### src/rtl/expr_pipe_pkg.sv
// expr_pipe_pkg: operator codes and shift-amount sizing shared by the expression pipeline
package expr_pipe_pkg;
  localparam int OP_W = 4;
  typedef enum logic [OP_W-1:0] {
    OP_ADD, OP_SUB, OP_MUL, OP_DIV, OP_MOD, OP_LT, OP_EQ, OP_SHL, OP_ASHR, OP_XORR, OP_MUX
  } op_e;
  function automatic int shamt_w(input int w);
    return $clog2(w) + 1;
  endfunction
endpackage

### src/rtl/expr_lane.sv
// expr_lane: one combinational channel ALU applying Verilog width/sign rules
module expr_lane import expr_pipe_pkg::*; #(
  parameter int W = 6
) (
  input  logic [OP_W-1:0] op,
  input  logic [W-1:0]    a,
  input  logic [W-1:0]    b,
  input  logic            a_signed,
  input  logic            b_signed,
  output logic [W-1:0]    y,
  output logic            div0
);
  localparam int SW = shamt_w(W);
  logic s, bz, lt;
  logic signed [W-1:0] sa, sb, sq, sr, sashr;
  logic [W-1:0] q, r;
  function automatic logic [W-1:0] zx(input logic x);
    return {{(W-1){1'b0}}, x};
  endfunction
  assign s = a_signed & b_signed;
  assign bz = b == '0;
  assign sa = a;
  assign sb = b;
  // signed results live in their own nets so mixed-sign ternaries below cannot demote them
  assign sq = sa / sb;
  assign sr = sa % sb;
  assign sashr = sa >>> b;
  assign q = bz ? '0 : s ? sq : a / b;
  assign r = bz ? '0 : s ? sr : a % b;
  assign lt = s ? sa < sb : a < b;
  assign div0 = bz && (op == OP_DIV || op == OP_MOD);
  assign y = op == OP_ADD  ? a + b
           : op == OP_SUB  ? a - b
           : op == OP_MUL  ? a * b
           : op == OP_DIV  ? q
           : op == OP_MOD  ? r
           : op == OP_LT   ? zx(lt)
           : op == OP_EQ   ? zx(a === b)
           : op == OP_SHL  ? a << b[SW-1:0]
           : op == OP_ASHR ? (a_signed ? sashr : a >> b)
           : op == OP_XORR ? zx(^{a, b})
           : op == OP_MUX  ? (a != '0 ? b : ~b)
           : '0;
endmodule

### src/rtl/expr_pipe_eval.sv
// expr_pipe_eval: NCH-channel expression evaluator behind an elastic STAGES-deep valid/ready pipeline
// Optional EXPR_PIPE_EVAL_PARITY_EN adds y_par, the even parity of each channel result.
module expr_pipe_eval import expr_pipe_pkg::*; #(
  parameter int W      = 6,
  parameter int NCH    = 6,
  parameter int STAGES = 2
) (
  input  logic             clk,
  input  logic             rst_n,
  input  logic             in_valid,
  output logic             in_ready,
  input  logic [OP_W-1:0]  op,
  input  logic [NCH*W-1:0] a_flat,
  input  logic [NCH*W-1:0] b_flat,
  input  logic [NCH-1:0]   a_signed,
  input  logic [NCH-1:0]   b_signed,
  output logic             out_valid,
  input  logic             out_ready,
  output logic [NCH*W-1:0] y,
  output logic [NCH-1:0]   div0
`ifdef EXPR_PIPE_EVAL_PARITY_EN
  ,
  output logic [NCH-1:0]   y_par
`endif
);
  logic [NCH*W-1:0] ly;
  logic [NCH-1:0] ld, lp;
  logic [STAGES-1:0] load;
  logic v [STAGES];
  logic [NCH*W-1:0] yd [STAGES];
  logic [NCH-1:0] dd [STAGES];
  logic [NCH-1:0] pd [STAGES];
  for (genvar i = 0; i < NCH; i++) begin : g_lane
    expr_lane #(.W(W)) u_lane (
      .op(op), .a(a_flat[i*W +: W]), .b(b_flat[i*W +: W]),
      .a_signed(a_signed[i]), .b_signed(b_signed[i]),
      .y(ly[i*W +: W]), .div0(ld[i])
    );
    assign lp[i] = ^ly[i*W +: W];
  end
  // a slot may load when empty or when everything downstream of it moves this cycle
  always_comb begin
    logic l;
    l = out_ready;
    load = '0;
    for (int k = STAGES - 1; k >= 0; k--) begin
      l = !v[k] || l;
      load[k] = l;
    end
  end
  for (genvar k = 0; k < STAGES; k++) begin : g_st
    logic sv;
    logic [NCH*W-1:0] sy;
    logic [NCH-1:0] sd, sp;
    if (k == 0) begin : g_src
      assign sv = in_valid;
      assign sy = ly;
      assign sd = ld;
      assign sp = lp;
    end else begin : g_src
      assign sv = v[k-1];
      assign sy = yd[k-1];
      assign sd = dd[k-1];
      assign sp = pd[k-1];
    end
    always_ff @(posedge clk) begin
      if (!rst_n) begin
        v[k] <= 1'b0;
        yd[k] <= '0;
        dd[k] <= '0;
        pd[k] <= '0;
      end else if (load[k]) begin
        v[k] <= sv;
        if (sv) begin
          yd[k] <= sy;
          dd[k] <= sd;
          pd[k] <= sp;
        end
      end
    end
  end
  assign in_ready = load[0];
  assign out_valid = v[STAGES-1];
  assign y = yd[STAGES-1];
  assign div0 = dd[STAGES-1];
`ifdef EXPR_PIPE_EVAL_PARITY_EN
  assign y_par = pd[STAGES-1];
`else
  logic unused_par;
  assign unused_par = ^pd[STAGES-1];
`endif
endmodule

### config.mk
export PLATFORM = asap7
export DESIGN_NAME = expr_pipe_eval
export DESIGN_NICKNAME = d
export VERILOG_FILES = /design/src/rtl/expr_pipe_pkg.sv /design/src/rtl/expr_lane.sv /design/src/rtl/expr_pipe_eval.sv
export SDC_FILE = /design/constraint.sdc
export NUM_CORES = 2
export LEC_CHECK = 0
export BUFFER_PORTS_ARGS = -buffer_cell BUFx2_ASAP7_75t_R
export CORE_MARGIN = 3
export CORE_UTILIZATION = 65
export CORNER = BC
export CTS_CLUSTER_DIAMETER = 8
export CTS_CLUSTER_SIZE = 20
export DETAILED_ROUTE_END_ITERATION = 12
export PLACE_DENSITY = 0.94
export SYNTH_ARGS = -nofsm -noshare
export SYNTH_HDL_FRONTEND = slang
export SYNTH_SLANG_ARGS = --single-unit
### constraint.sdc
# times in ps, capacitances in fF
create_clock -name clk -period 2050 [get_ports clk]
set_input_delay 410 -clock clk [delete_from_list [all_inputs] [get_ports clk]]
set_output_delay 410 -clock clk [all_outputs]
set_load 5 [all_outputs]
==> run_results.csv <==
group,metric,value,unit
yosys,seq_area_frac_synth,0.0576,
placement,dp_hpwl,8580,um
sta,worst_pin_slew,200,ps
critical_path,worstSetupStartpointType,"primary input",
routing,viasPerCell,9.31,
yosys,synthSimpleGateAreaFrac,0.284,
yosys,synthArstFlopShare,0,
critical_path,cp_num_buf_inv,6,
power_and_ir_drop,p_switching,0.000295,W
critical_path,critPathMaxFanout,32,
clock_tree,htreeDepth,3,
placement,dp_cells,4016,
placement,io_buffers,135,
routing,drt_iter0_drc,1072,
outcome,status,"complete, no violations",
finish,layout_common_cells,"XNOR2x2 (379), AO21x1 (360), INVx1 (355)",
critical_path,path_class,"primary input to flop",
floorplanning,initial_core_util,0.664,
hold_path,hold_class,"flop to flop",
yosys,syn_area_per_cell,0.111,sq um
routing,drc_errors,0,
global_route,globalRouteTotalUtil,0.127,
clock_tree,postCtsSetupBuffers,0,
sta,fin_crit_sh,0.654,
critical_path,cp.arrival,1378,ps
global_route,grt_pass1_vias,32943,
floorplanning,die_area,0.00102,sq mm
clock_tree,clk_pin_slew_worst_paths,16,ps
hold_path,worst_hold_path.endpoint,"dd[1][3]",
power_and_ir_drop,power.total,0.000662,W
power_and_ir_drop,cellLeakagePower,310,nW
yosys,synthAdderAreaFrac,0.0827,
yosys,synth_compound_area_frac,0.328,
critical_path,worst_r2r_path_depth,8,
yosys,syn_inst,3935,
sta,max-slew-margin-rel,0.375,
critical_path,critPathMaxStageDelay,80,ps
sta,drv_slew,0,
power_and_ir_drop,p_comb_frac,0.811,
clock_tree,numCtsBuffers,9,
floorplanning,die_w,31.9,um
sta,min_period,1341,ps
finish,diodes,0,
yosys,synth_top_cell_area_share,0.140,
yosys,synth_area,435,sq um
job,maxCapViolCount,0,
clock_tree,cts_resized,0,
yosys,ys_warn_count,1,
sta,rsz0062_at_grt,"no",
placement,place.gp.congestion,0.659,
routing,drtAntennaViolNets,0,
routing,wl_per_cell,2.80,um
power_and_ir_drop,pwr-share-seq,0.105,
sta,setup_viol,0,
critical_path,endpoint_kind,"flop",
clock_tree,clkSinkCount,86,
routing,dr.pass1.iters,6,
power_and_ir_drop,clkPwrFrac,0.085,
yosys,ys_ff_latch,86,
routing,vias,37555,
power_and_ir_drop,ir_drop,734,uV
sta,skew,2.66,ps
sta,fin_tns_setup,0,ps
global_route,grt_pass1_wl,17100,um
finish,nFillCells,3271,
finish,final_common_cell,"XNOR2x2",
finish,fin_util,0.661,
power_and_ir_drop,intPower,0.000367,W
hold_path,worstHoldStart,"dd[0][3]",
hold_path,hold_depth,1,
yosys,synth_ff_type,"DFFHQNx1",
clock_tree,cts_tree,"done",
finish,fin_cells,4032,
sta,finalHoldWorstSlack,34.9,ps
yosys,syn-num-nets,4155,
critical_path,r2r_start,"v[1]",
finish,drive_above_1_share,0.390,
yosys,synthDistinctLibCells,48,
clock_tree,clock-root-buffer,"BUFx8",
power_and_ir_drop,p_sw_frac,0.445,
floorplanning,pin_count,136,
clock_tree,insertion_delay,45,ps
global_route,grt_start_max_net_pins,47,
critical_path,rr_endpoint,"yd[0][29]",
critical_path,crit_required,2087,ps
routing,wl,11300,um
global_route,gr-total-overflow,0,
sta,finalHoldViolCount,0,
yosys,yosys.area.top_type,"XNOR2x2",
yosys,synth_xor_area_frac,0.161,
critical_path,cp_top_family,"compound AO/OA/AOI/OAI gates",
finish,nNetsFinal,4011,
clock_tree,clockBufferDepth,2,
floorplanning,core.rowCount,94,
floorplanning,die_h,31.9,um
yosys,synth_comb_area_leader,"compound AO/OA/AOI/OAI gates",
floorplanning,coreArea,655,sq um
sta,fmax,746,MHz
yosys,yosys-top-cells-area,"XNOR2x2 (14%), AO21x1 (7.2%), AND2x2 (6.1%), FAx1 (6.0%), DFFHQNx1 (5.8%)",
critical_path,r2r_slack,1737,ps
critical_path,slowest_stage,"INVx1",
finish,area_growth,-0.516,%
clock_tree,cts_hold_buf,0,
power_and_ir_drop,powerDensity,1530,mW/mm^2
-- synth_stat cells (10+ instances only) --
cell	instances
OAI21x1	110
OAI22x1	22
NAND2x1	228
BUFx2	279
OR4x1	67
AO221x1	98
MAJx2	75
AOI22x1	17
AO22x1	12
FAx1	128
OA31x2	29
INVx1	355
OA211x2	127
OR2x2	93
AO31x2	15
NOR2x1	169
AOI21x1	73
NAND3x1	20
XNOR2x2	379
AND5x1	21
OR3x1	180
AOI211x1	24
AO21x1	360
XOR2x2	57
OR5x1	11
DFFHQNx1	86
AO222x2	10
AND4x1	53
OA21x2	173
AO32x1	72
NOR3x1	11
AND3x1	193
AO211x2	26
AND2x2	305
-- power by group through the flow --
stage                clock, W  combinational, W  sequential (W)
finish              0.0000560          0.000537       0.0000693
global route        0.0000580          0.000552       0.0000694
CTS                 0.0000557          0.000530       0.0000694
detailed placement          0          0.000529       0.0000714
global placement            0          0.000523       0.0000714
floorplan                   0          0.000493       0.0000711
-- metrics by stage --
step	setup slack (ps)	instance area [sq um]
floorplan	785	435
global placement	687	430
detailed placement	669	430
CTS	722	433
global route	689	433
finish	709	433
-- cell type report --
cell class / count / area [sq um] / area share
Inverter: 363 / 16.0 / 0.0371
Multi-Input combinational cell: 3191 / 372 / 0.859
Clock inverter: 3 / 0.496 / 0.00115
Timing Repair Buffer: 140 / 10.3 / 0.0238
Clock buffer: 13 / 2.27 / 0.00526
Tap cell: 236 / 6.88 / 0.0159
Sequential cell: 86 / 25.1 / 0.0579
-- logic make-up (layout without fill, tap and decap cells) --
| logic type | count (synthesis) | after routing |
|---|---|---|
| simple gates | 1353 | 1353 |
| compound gates | 1199 | 1199 |
| buf+inv | 658 | 519 |
| xor+xnor | 436 | 436 |
| fa+ha+maj | 203 | 203 |
| flops | 86 | 86 |
-- registers in the layout (all words and copies together) (netlist names) --
register / count
dd: 12
v: 2
yd: 72
-- layer usage --
| layer | wire length [um] | vias up | share of wire | track usage |
|---|---|---|---|---|
| M1 | - | 13338 | - | - |
| M3 | 5640 | 3907 | 0.50 | 0.269 |
| M4 | 2040 | 380 | 0.18 | 0.0415 |
| M6 | 3 | 2 | 0.00027 | 0 |
| M2 | 3140 | 19916 | 0.28 | 0.270 |
| M5 | 480 | 12 | 0.042 | 0.0349 |
| M7 | 1 | - | 0.000089 | 0 |
-- how the worst max path moves through the flow --
| stage | start | to | slack [ps] | depth (start not counted) |
|---|---|---|---|---|
| finish | b_flat[25] | yd[0][28] | 709 | 36 |
| global route | b_flat[25] | yd[0][28] | 689 | 36 |
| CTS | b_flat[25] | yd[0][28] | 722 | 36 |
| detailed placement | b_flat[25] | yd[0][28] | 669 | 36 |
| global placement | b_flat[25] | yd[0][28] | 687 | 36 |
| floorplan | b_flat[0] | yd[0][0] | 785 | 44 |
No activity file was read; power rests on OpenSTA's default activity.
